**src/rtl/queen_solver.sv**
```systemverilog
// Sequential N-queens backtracking solver streaming every board over a valid/ready port.
// Define QUEEN_FIRST_ONLY_EN to stop after the first accepted solution.
module queen_solver #(
    parameter int unsigned N = 8
) (
    input  logic           clk,
    input  logic           rst_n,
    input  logic           start,
    output logic           busy,
    output logic           done,
    output logic           sol_valid,
    input  logic           sol_ready,
    output logic [3*N-1:0] sol_board,
    output logic [7:0]     sol_count
);
    localparam int unsigned CW   = 3;
    localparam int unsigned BW   = 3 * N;
    localparam int unsigned MAXQ = 8;
    localparam logic [CW-1:0] LAST = CW'(N - 1);

    typedef enum logic [2:0] {
        IDLE, CHECK, ADVANCE, BACK, EMIT, FINISH
    } state_t;

    state_t         state_q, state_d;
    logic [CW-1:0]  col_q [MAXQ];
    logic [CW-1:0]  col_d [MAXQ];
    logic [CW-1:0]  row_q, row_d;
    logic [CW-1:0]  k_q, k_d;
    logic           busy_q, busy_d;
    logic           done_q, done_d;
    logic           sol_valid_q, sol_valid_d;
    logic [BW-1:0]  sol_board_q, sol_board_d;
    logic [7:0]     sol_count_q, sol_count_d;
    logic [CW-1:0]  cand, placed;
    logic           conflict;

    // Absolute difference on zero-extended 4-bit operands.
    function automatic logic [3:0] abs_diff(input logic [CW-1:0] a, input logic [CW-1:0] b);
        abs_diff = (a >= b) ? ({1'b0, a} - {1'b0, b}) : ({1'b0, b} - {1'b0, a});
    endfunction

    always_comb begin
        state_d     = state_q;
        col_d       = col_q;
        row_d       = row_q;
        k_d         = k_q;
        sol_count_d = sol_count_q;
        sol_board_d = sol_board_q;
        cand        = col_q[row_q];
        placed      = col_q[k_q];
        conflict    = (placed == cand) || (abs_diff(row_q, k_q) == abs_diff(cand, placed));

        unique case (state_q)
            IDLE: begin
                if (start) begin
                    row_d       = '0;
                    k_d         = '0;
                    col_d[0]    = '0;
                    sol_count_d = '0;
                    state_d     = CHECK;
                end
            end
            CHECK: begin
                if (k_q == row_q) begin
                    if (row_q == LAST) begin
                        state_d = EMIT;
                    end else begin
                        row_d                  = row_q + 3'd1;
                        col_d[row_q + 3'd1]    = '0;
                        k_d                    = '0;
                    end
                end else if (conflict) begin
                    state_d = ADVANCE;
                end else begin
                    k_d = k_q + 3'd1;
                end
            end
            ADVANCE: begin
                if (col_q[row_q] == LAST) begin
                    state_d = BACK;
                end else begin
                    col_d[row_q] = col_q[row_q] + 3'd1;
                    k_d          = '0;
                    state_d      = CHECK;
                end
            end
            BACK: begin
                if (row_q == '0) begin
                    state_d = FINISH;
                end else begin
                    row_d   = row_q - 3'd1;
                    state_d = ADVANCE;
                end
            end
            EMIT: begin
                if (sol_ready) begin
                    if (sol_count_q != 8'hFF) begin
                        sol_count_d = sol_count_q + 8'd1;
                    end
`ifdef QUEEN_FIRST_ONLY_EN
                    state_d = FINISH;
`else
                    state_d = ADVANCE;
`endif
                end
            end
            FINISH: begin
                state_d = IDLE;
            end
            default: begin
                state_d = IDLE;
            end
        endcase

        busy_d      = (state_d == CHECK) || (state_d == ADVANCE) ||
                      (state_d == BACK)  || (state_d == EMIT);
        done_d      = (state_d == FINISH);
        sol_valid_d = (state_d == EMIT);
        // Board is captured once on entry to EMIT and held through any stall.
        if ((state_d == EMIT) && (state_q != EMIT)) begin
            for (int unsigned r = 0; r < N; r++) begin
                sol_board_d[3*r +: 3] = col_d[3'(r)];
            end
        end
    end

    always_ff @(posedge clk or negedge rst_n) begin
        if (!rst_n) begin
            state_q     <= IDLE;
            for (int i = 0; i < int'(MAXQ); i++) begin
                col_q[i] <= '0;
            end
            row_q       <= '0;
            k_q         <= '0;
            busy_q      <= 1'b0;
            done_q      <= 1'b0;
            sol_valid_q <= 1'b0;
            sol_board_q <= '0;
            sol_count_q <= '0;
        end else begin
            state_q     <= state_d;
            col_q       <= col_d;
            row_q       <= row_d;
            k_q         <= k_d;
            busy_q      <= busy_d;
            done_q      <= done_d;
            sol_valid_q <= sol_valid_d;
            sol_board_q <= sol_board_d;
            sol_count_q <= sol_count_d;
        end
    end

    assign busy      = busy_q;
    assign done      = done_q;
    assign sol_valid = sol_valid_q;
    assign sol_board = sol_board_q;
    assign sol_count = sol_count_q;

endmodule
```
**config.mk**
```make
export PLATFORM = asap7
export DESIGN_NAME = queen_solver
export DESIGN_NICKNAME = d
export VERILOG_FILES = /design/src/rtl/queen_solver.sv
export SDC_FILE = /design/constraint.sdc
export NUM_CORES = 1
export LEC_CHECK = 0
export BUFFER_PORTS_ARGS = -buffer_cell BUFx2_ASAP7_75t_R
export CORE_MARGIN = 1.2
export CORE_UTILIZATION = 61
export CORNER = WC
export DETAILED_ROUTE_END_ITERATION = 12
export PLACE_DENSITY = 0.89
export SYNTH_ARGS = -nofsm -noshare
export SYNTH_HDL_FRONTEND = slang
export SYNTH_SLANG_ARGS = --single-unit
export TNS_END_PERCENT = 5
```
**constraint.sdc**
```tcl
# times in ps, capacitances in fF
create_clock -name clk -period 780 [get_ports clk]
set_input_delay 117 -clock clk [delete_from_list [all_inputs] [get_ports clk]]
set_output_delay 117 -clock clk [all_outputs]
set_load 0.5 [all_outputs]
```
==> results of run 1 <==
## where the power goes
group	internal, W	switching (W)	total [W]
registers	0.000104	0.0000227	0.000127
clock network	0.0000184	0.0000288	0.0000472
logic	0.000169	0.000179	0.000349
total	0.000292	0.000231	0.000523
## metal layers
metal  vias up  share of wire  routed length [microns]
M7           -              0                        0
M2        2623           0.32                      418
M5           0          0.029                       38
M3         439           0.52                      683
M6           0              0                        0
M1        1761              -                        -
M4          52           0.12                      162
## area by class of cell
cell class	count	area, sq um	area share
tie cells	68	2.97	0.0417
clock inverters	3	0.262	0.00368
multi-input cells	308	32.0	0.448
clock buffers	12	1.08	0.0151
inverters	72	3.25	0.0455
well taps	74	2.16	0.0302
repair buffers	53	3.91	0.0547
flip-flops and latches	68	25.8	0.361
## registers in the layout (all words and copies together) (netlist names)
name / cells
sol_count: 8
busy: 1
row_q: 3
sol_board: 24
k_q: 3
col_q: 24
done: 1
state_q: 3
sol_valid: 1
## logic make-up (layout without fill, tap and decap cells)
group           count (synthesis)  count (layout)  share of synthesized area
other cells                     1              68                   0.000683
fa+ha+maj                       3               3                    0.00842
flops                          68              68                      0.402
xor+xnor                        9               9                     0.0230
simple gates                  134             134                      0.192
buf+inv                       105             140                     0.0979
compound gates                162             162                      0.275
## synthesized netlist by cell type
master,n
AND3x1,14
TIEHIx1,1
INVx3,3
OR5x1,1
AO21x2,3
OR4x1,3
AND5x1,1
AND4x1,6
OA211x2,22
OR2x2,6
INVx1,68
BUFx3,6
OR3x1,19
NOR2x1,13
BUFx6f,6
NAND2x2,2
AOI22x1,2
NAND2x1,41
INVx2,1
NAND3x1,4
FAx1,2
AND2x2,24
OAI21x1,10
AO22x1,3
AO32x1,13
BUFx2,19
OA21x2,32
XNOR2x1,2
XOR2x2,3
OAI22x1,20
BUFx4f,2
AOI21x1,5
AOI211x1,1
DFFASRHQNx1,68
AO21x1,51
MAJx2,1
XNOR2x2,4
## worst max-delay path, delay by kind of cell (launching register included)
family	cells	cell delay [ps]
AND/OR/NAND/NOR	3	171
buffers and inverters	2	74
flip-flops	1	140
XOR/XNOR	1	36
adder cells (fa/ha/maj)	1	81
AO/OA/AOI/OAI	5	225
## worst paths after layout
kind,from,endpoint,slack [ps],cells after the start
min in group clk,sol_ready,sol_valid$_DFF_PN0_,61,3
worst min register to register,col_q[6]$_DFF_PN0_,col_q[6]$_DFF_PN0_,89,1
worst min-delay path,rst_n,busy$_DFF_PN0_,45,1
max in group asynchronous,rst_n,col_q[17]$_DFF_PN0_,550,2
worst max-delay path,k_q[2]$_DFFE_PN0P_,k_q[0]$_DFFE_PN0P_,31,12
worst max register to register,k_q[2]$_DFFE_PN0P_,k_q[0]$_DFFE_PN0P_,31,12
## through the flow
stage | worst slack, ps | cell area [sq um] | instances | hold WS (ps)
final | 31.2 | 71.4 | 658 | 44.5
after global routing | 6.26 | 71.4 | 658 | 43.0
after CTS | 29.3 | 71.4 | 658 | 48.4
after detailed placement | 34.5 | 70.0 | 643 | 89.2
after global placement | 61.0 | 70.0 | 643 | 88.3
after floorplan | 90.8 | 67.0 | 549 | 83.7
==> run summary, run 1 <==
slowest CP cell: DFFASRHQNx1
Root Driver: BUFx2
GR Util M2: 0.227
drt initial violations: 128
Syn Inst Count: 482
Overflow after GRT: 0
initial core utilization: 0.628
arrival time worst endpoint: 829 ps
site row count: 37
Slew Limit Fails: 0
# IOs: 39
vias: 4875
synthesis warning total: 1
worst setup skew after layout: 8.67 ps
GRT M3 Usage: 0.204
clk buf depth: 2
Slew @ Worst Pin: 216 ps
MaxCap Viol Count: 0
CTS sink count: 68
M4 usage: 0.0188
CTS hold repair buffers: 0
ANT cells: 0
final setup vio count: 0
DRT Pass-1 Iters: 4
share of layout cells above drive strength 1: 0.289
Slew headroom: 0.326
hold crit path type: primary input to asynchronous set/reset pin
number of fill cells: 494
Global Route Usage Sum: 0.0986
Synth cell types: 37
die width: 12.6 microns
Synth Register Bits: 68
Static Leak: 749 nW
Worst path max stage delay: 140 ps
RSZ-0062 raised after global routing: false
Setup Buffers After CTS: 0
Port Buffers: 38
DRC: 0
cell taking the most area after synthesis: DFFASRHQNx1
final hold violation count: 0
first-pass GRT wire length: 2080 microns
total power: 0.000523 W
average cell area after synthesis: 0.133 sq um
Die ar.: 160 sq um
crit path launch type: register
status: complete, no violations
final WL: 1300 microns
TNS Setup: 0 ps
DR vias/cell: 7.41
final cycle utilization of the critical path: 0.960
post-DP HPWL: 982 microns
Placer Congestion: 0.614
total CTS buffers: 9
vias in the first global route: 4334
WL per Instance: 1.98 microns
critical path class: register to register
Max FO, Critical Path: 8
Top Usage Layer GRT: M2
Area growth syn-to-layout: 11.4%
commonest cells after routing, fill and taps aside: 68 x INVx1, 68 x DFFASRHQNx1, 68 x TIEHIx1
worst skew pair latency: 100 ps
post-synth top area share: 0.402
die height: 12.6 microns
PwrDens: 7330 nW/um^2
top cells by area, synth: DFFASRHQNx1 40%, AO21x1 7.0%, NAND2x1 5.6%
clk slew on worst S/H paths: 52 ps
sequential-to-total area share from yosys stat: 0.402
Final #Nets: 586
largest net degree at the start of global routing: 47
CTS tree: done
Max Freq: 1.34 GHz
min Tclk post-route: 749 ps
maximum vdd drop: 3.60 mV
post-synthesis cell area: 64.1 sq um
WP data required: 860 ps
post-CTS sizing: 0
CORE AREA: 102 sq um
crit-path cells: INVx3, AND2x2, OA211x2, OR4x1, INVx1, FAx1, OA211x2, AO21x1, XNOR2x1, AO21x1, AND2x2, AO21x2
Worst setup EP type: register
DRT antenna net count: 0
CTS H-tree lvls: 3
post-layout util: 0.700
Power figures use the tool's default switching activity.
==> inputs of run 2 (changes only) <==
CORE_UTILIZATION = 40   (was 61)
CTS_BUF_LIST = BUFx4_ASAP7_75t_R BUFx8_ASAP7_75t_R   (was default)
PLACE_DENSITY = 0.65   (was 0.89)
==> run 2 against run 1 <==
  * Sequential cell count unchanged
  * Sequential power barely moved
  * Cell count grew 2.9%
  * Routed wire length is 7.5% higher
  * Largest cell class unchanged
  * Highest routed layer unchanged
==> run summary, run 2 (synthesis results as in run 1) <==
status: complete, no violations
Sw Ratio: 0.440 (-0.00105)
non-filler cells, final: 677 (+2.9%)
CTS hold repair buffers: 0 (unchanged)
share of layout cells above drive strength 1: 0.291 (+0.00121)
maximum vdd drop: 2.10 mV (-42%)
largest net degree at the start of global routing: 48 (+2.1%)
Clock power frac: 0.093 (+0.003)
total CTS buffers: 9 (unchanged)
Placer Congestion: 0.601 (-2.2%)
critical path class: register to register
min Tclk post-route: 753 ps (+4.06 ps)
commonest cells after routing, fill and taps aside: 68 x INVx1, 68 x DFFASRHQNx1, 68 x TIEHIx1
Worst setup EP type: register
Final #Nets: 586 (unchanged)
Slew headroom: 0.255 (-0.0708)
final setup vio count: 0 (unchanged)
DRT Pass-1 Iters: 4 (unchanged)
CTS H-tree lvls: 3 (unchanged)
Multi-input gate area: 32.0 sq um (unchanged)
M3 Routed Length: 713 microns (+4.4%)
final cycle utilization of the critical path: 0.965 (+0.00520)
initial core utilization: 0.410 (-0.218)
PwrDens: 7290 nW/um^2 (-0.46%)
RSZ-0062 raised after global routing: false
arrival time worst endpoint: 819 ps (-10 ps)
number of fill cells: 818 (+66%)
total placed cells including tap cells: 661 (+2.8%)
Top Family by Delay on Critical Path: simple AND/OR/NAND/NOR gates
CTS tree: done
Overflow after GRT: 0 (unchanged)
Comb power frac: 0.664 (-0.003)
TNS Setup: 0 ps (unchanged)
DR vias/cell: 7.08 (-4.4%)
Seq pwr share: 0.243 (about the same)
drt initial violations: 141 (+10%)
Global Route Usage Sum: 0.0768 (-0.0218)
CTS sink count: 68 (unchanged)
die height: 15.1 microns (+19%)
Die ar.: 227 sq um (+42%)
# IOs: 39 (unchanged)
Worst path max stage delay: 143 ps (+2 ps)
CORE AREA: 156 sq um (+53%)
area post-placement: 70.7 sq um (+0.87%)
P_sw: 0.000231 W (+0.28%)
WL per Instance: 2.07 microns (+4.5%)
DRC: 0 (unchanged)
register area: 25.8 sq um (unchanged)
Slew @ Worst Pin: 238 ps (+22.7 ps)
Max Freq: 1.33 GHz (-0.54%)
die width: 15.1 microns (+19%)
clk slew on worst S/H paths: 34 ps (-17 ps)
crit path launch type: register
hold crit path type: primary input to asynchronous set/reset pin
Root Driver: BUFx4
clk buf depth: 2 (unchanged)
Setup Buffers After CTS: 0 (unchanged)
Buf/Inv on CP: 0 (-2)
Int Pwr: 0.000294 W (+0.70%)
site row count: 46 (+24%)
vias: 4795 (-1.6%)
Static Leak: 754 nW (+0.77%)
Slew Limit Fails: 0 (unchanged)
crit-path cells: NOR2x1, OA211x2, AOI21x1, AND4x1, MAJx2, OA21x2, OR3x1, AND5x1, AO21x1, AND2x2, AO21x2
final hold violation count: 0 (unchanged)
post-DP HPWL: 1040 microns (+6.2%)
vias in the first global route: 4416 (+1.9%)
worst setup skew after layout: 6.88 ps (-1.79 ps)
final WL: 1400 microns (+7.5%)
total power: 0.000526 W (+0.52%)
Max FO, Critical Path: 9 (+1)
post-layout instance area: 72.1 sq um (+0.98%)
DRT antenna net count: 0 (unchanged)
WP data required: 846 ps (-14 ps)
first-pass GRT wire length: 2230 microns (+7.3%)
MaxCap Viol Count: 0 (unchanged)
wire length on M4: 107 microns (-34%)
Port Buffers: 38 (unchanged)
M2 wire length: 533 microns (+28%)
Area growth syn-to-layout: 12.5%
ANT cells: 0 (unchanged)
worst skew pair latency: 94 ps (-6 ps)
slowest CP cell: DFFASRHQNx1
post-CTS sizing: 0 (unchanged)
## run 2: changes by cell type in the layout (fill, tap and decap cells not counted)
cell	previous run	this run
INVx3	4	5
INVx2	1	4
BUFx4	0	9
BUFx8	2	0
BUFx3	3	4
BUFx2	60	48
BUFx6f	0	1
## run 2: final timing paths
| check | startpoint | end | slack, ps | cells past startpoint |
|---|---|---|---|---|
| max | row_q[2]$_DFFE_PN0P_ | k_q[1]$_DFFE_PN0P_ | 27 | 11 |
| min | rst_n | sol_count[7]$_DFFE_PN0P_ | 49 | 1 |
| max reg2reg | row_q[2]$_DFFE_PN0P_ | k_q[1]$_DFFE_PN0P_ | 27 | 11 |
| min reg2reg | col_q[6]$_DFF_PN0_ | col_q[6]$_DFF_PN0_ | 90 | 1 |
| max in group asynchronous | rst_n | sol_board[20]$_DFFE_PN0P_ | 534 | 2 |
| min in group clk | sol_ready | sol_valid$_DFF_PN0_ | 70 | 3 |
## run 2: metrics by stage
step	worst slack, ps	hold WS [ps]	util
finish	27.1	49.5	0.461
global route	3.36	50.7	0.461
CTS	36.9	54.4	0.461
detailed placement	40.9	88.7	0.452
global placement	55.2	88.0	0.452
floorplan	90.8	83.7	-
## run 2: cell type report
type,count,area share
Multi-Input combinational cell,308,0.444
Sequential cell,68,0.358
Timing Repair Buffer,53,0.0554
Inverter,72,0.0451
Tie cell,68,0.0413
Tap cell,92,0.0372
Clock buffer,9,0.0127
Clock inverter,7,0.00708
## run 2: metal layers
metal  GRT usage  part of all wire  vias up
M1             -                 -     1762
M2         0.174              0.38     2703
M3         0.157              0.51      287
M4        0.0161             0.076       43
M5        0.0266             0.033        0
M6             0                 0        0
M7             0                 0        -
## run 2: power by group through the flow
stage	logic [W]	registers (W)	clock network, W
detailed placement	0.000348	0.000129	0
global route	0.000366	0.000129	0.0000527
CTS	0.000349	0.000127	0.0000498
global placement	0.000343	0.000129	0
finish	0.000349	0.000128	0.0000490
floorplan	0.000312	0.000123	0
## run 2: worst register-to-register path, stage by stage, from the launching register on
cell and delay, ps:
DFFASRHQNx1 143, NOR2x1 74, OA211x2 80, AOI21x1 34, AND4x1 76, MAJx2 53, OA21x2 39, OR3x1 25
AND5x1 63, AO21x1 64, AND2x2 45, AO21x2 30
==> inputs of run 3 (changes only) <==
PLACE_DENSITY = 0.67   (was 0.65)
REMOVE_ABC_BUFFERS = 1   (was default)
clock period = 620 ps   (was 780 ps; I/O delays follow)
==> run 3 against run 2 <==
  * The flow now finishes with violations (negative setup slack)
  * Largest power group unchanged
  * Design area grew 8.8%
  * Worst setup slack lost 76 ps
  * Largest cell class unchanged
  * Clock skew shrank 1.1 ps
  * Sequential power grew 20%
  * Combinational power grew 50%
  * Critical endpoint is now k_q[0]$_DFFE_PN0P_
  * Global-route usage is essentially flat
  * Routed wire length shrank 0.29%
==> run summary, run 3 (synthesis results as in run 1) <==
Port Buffers: 38 (unchanged)
DR vias/cell: 6.66 (-6.0%)
crit path launch type: register
vias in the first global route: 4576 (+3.6%)
final hold violation count: 0 (unchanged)
CTS hold repair buffers: 0 (unchanged)
Placer Congestion: 0.637 (+5.9%)
share of layout cells above drive strength 1: 0.377 (+0.0867)
largest net degree at the start of global routing: 44 (-8.3%)
critical path class: register to register
Clock power frac: 0.096 (+0.003)
post-DP HPWL: 1080 microns (+3.5%)
RSZ-0062 raised after global routing: true
post-route worst setup slack: -48.9 ps (-76.0 ps)
vias: 4954 (+3.3%)
Seq pwr share: 0.204 (-0.039)
Comb power frac: 0.700 (+0.036)
Area growth syn-to-layout: 22.4%
MaxCap Viol Count: 0 (unchanged)
min Tclk post-route: 669 ps (-84.0 ps)
hold crit path type: primary input to asynchronous set/reset pin
clk buf depth: 2 (unchanged)
Slew @ Worst Pin: 198 ps (-40.0 ps)
Static Leak: 890 nW (+18%)
Overflow after GRT: 0 (unchanged)
area post-placement: 75.7 sq um (+7.1%)
number of fill cells: 834 (+2.0%)
Die ar.: 227 sq um (unchanged)
CTS tree: done
Final Hold Slack: 28.4 ps (-21.1 ps)
total power: 0.000749 W (+43%)
total CTS buffers: 9 (unchanged)
ANT cells: 0 (unchanged)
Worst setup EP type: register
Slew headroom: 0.380 (+0.125)
DRC: 0 (unchanged)
WP data required: 682 ps (-164 ps)
CTS H-tree lvls: 3 (unchanged)
worst skew pair latency: 92 ps (-2 ps)
register area: 25.8 sq um (unchanged)
final WL: 1400 microns (-0.29%)
Max Freq: 1.49 GHz (+13%)
failing checks: negative setup slack
Sw Ratio: 0.405 (-0.0348)
initial core utilization: 0.410 (unchanged)
first-pass GRT wire length: 2250 microns (+0.99%)
CORE AREA: 156 sq um (unchanged)
commonest non-fill, non-tap cell in the layout: BUFx2
Slew Limit Fails: 0 (unchanged)
Multi-input gate area: 32.2 sq um (+0.82%)
Final #Nets: 653 (+11%)
drt initial violations: 128 (-9.2%)
Global Route Usage Sum: 0.0772 (+0.000373)
final setup vio count: 12 (+12)
Int Pwr: 0.000445 W (+52%)
clk slew on worst S/H paths: 31 ps (-3 ps)
status: finished with violations
WL per Instance: 1.88 microns (-9.3%)
Root Driver: BUFx4
P_sw: 0.000304 W (+31%)
DRT antenna net count: 0 (unchanged)
die height: 15.1 microns (unchanged)
arrival time worst endpoint: 731 ps (-88 ps)
die width: 15.1 microns (unchanged)
site row count: 46 (unchanged)
DRT Pass-1 Iters: 4 (unchanged)
post-layout instance area: 78.4 sq um (+8.8%)
final cycle utilization of the critical path: 1.08 (+0.114)
Max FO, Critical Path: 7 (-2)
worst setup skew after layout: 5.77 ps (-1.10 ps)
commonest cells after routing, fill and taps aside: 93 x BUFx2, 68 x DFFASRHQNx1, 68 x TIEHIx1
# IOs: 39 (unchanged)
PwrDens: 9560 nW/um^2 (+31%)
CTS sink count: 68 (unchanged)
maximum vdd drop: 3.53 mV (+68%)
run 3: cell count changes in the layout (fill, tap and decap cells not counted), sizes merged:
cell,delta
BUF,+73
INV,-6
run 3: routing by layer:
| layer | global-route usage | wire length (microns) |
|---|---|---|
| M4 | 0.0201 | 107 |
| M3 | 0.163 | 716 |
| M2 | 0.173 | 542 |
| M6 | 0 | 0 |
| M5 | 0.0175 | 29 |
| M7 | 0 | 0 |
run 3: power by group through the flow:
stage	Clock, W	Sequential, W	Combinational, W
floorplan	0	0.000166	0.000354
global placement	0	0.000155	0.000492
detailed placement	0	0.000156	0.000498
CTS	0.0000731	0.000153	0.000506
global route	0.0000765	0.000155	0.000548
finish	0.0000719	0.000153	0.000524
run 3: cell type report:
cell class,count,area share
inverter,72,0.0418
multi-input combinational,308,0.411
clock inverter,1,0.000930
clock buffer,15,0.0214
sequential,68,0.329
tie,68,0.0379
timing repair buffer,120,0.124
tap,92,0.0342
run 3: through the flow:
stage	TNS (ps)	cells	util	setup slack, ps
CTS	-229	741	0.498	-42.2
finish	-231	744	0.502	-48.9
floorplan	-7698	516	-	-292
detailed placement	-401	721	0.484	-64.9
global placement	-333	721	0.484	-56.3
global route	-567	744	0.502	-61.0
run 3: timing repair:
item | 4_1_cts | 5_1_grt
pin swaps | 11 | 22
setup endpoints to repair | 26 | 31
gates cloned | 0 | 0
resized for setup | 4 | 15
setup buffers | 4 | 3
run 3: path summary, 6_finish.rpt:
kind                                 startpoint                        end  slack, ps  cells past startpoint
setup / recovery           row_q[1]$_DFFE_PN0P_         k_q[0]$_DFFE_PN0P_        -49                     12
hold / removal                            rst_n  sol_board[11]$_DFFE_PN0P_         28                      1
setup reg to reg           row_q[1]$_DFFE_PN0P_         k_q[0]$_DFFE_PN0P_        -49                     12
hold reg to reg             col_q[10]$_DFF_PN0_        col_q[10]$_DFF_PN0_         96                      1
max in group asynchronous                 rst_n       row_q[1]$_DFFE_PN0P_        437                      2
min in group clk                      sol_ready        sol_valid$_DFF_PN0_         50                      3
run 3: worst max-delay path, stage by stage, from the launching register on:
cell         delay [ps]
DFFASRHQNx1         125
AND2x2               55
OA211x2              57
AOI21x1              35
AND4x2               67
MAJx2                45
OAI21x1              23
BUFx3                33
NAND3x1              22
AND5x1               61
AO21x2               51
AND2x4               36
AO21x2               29
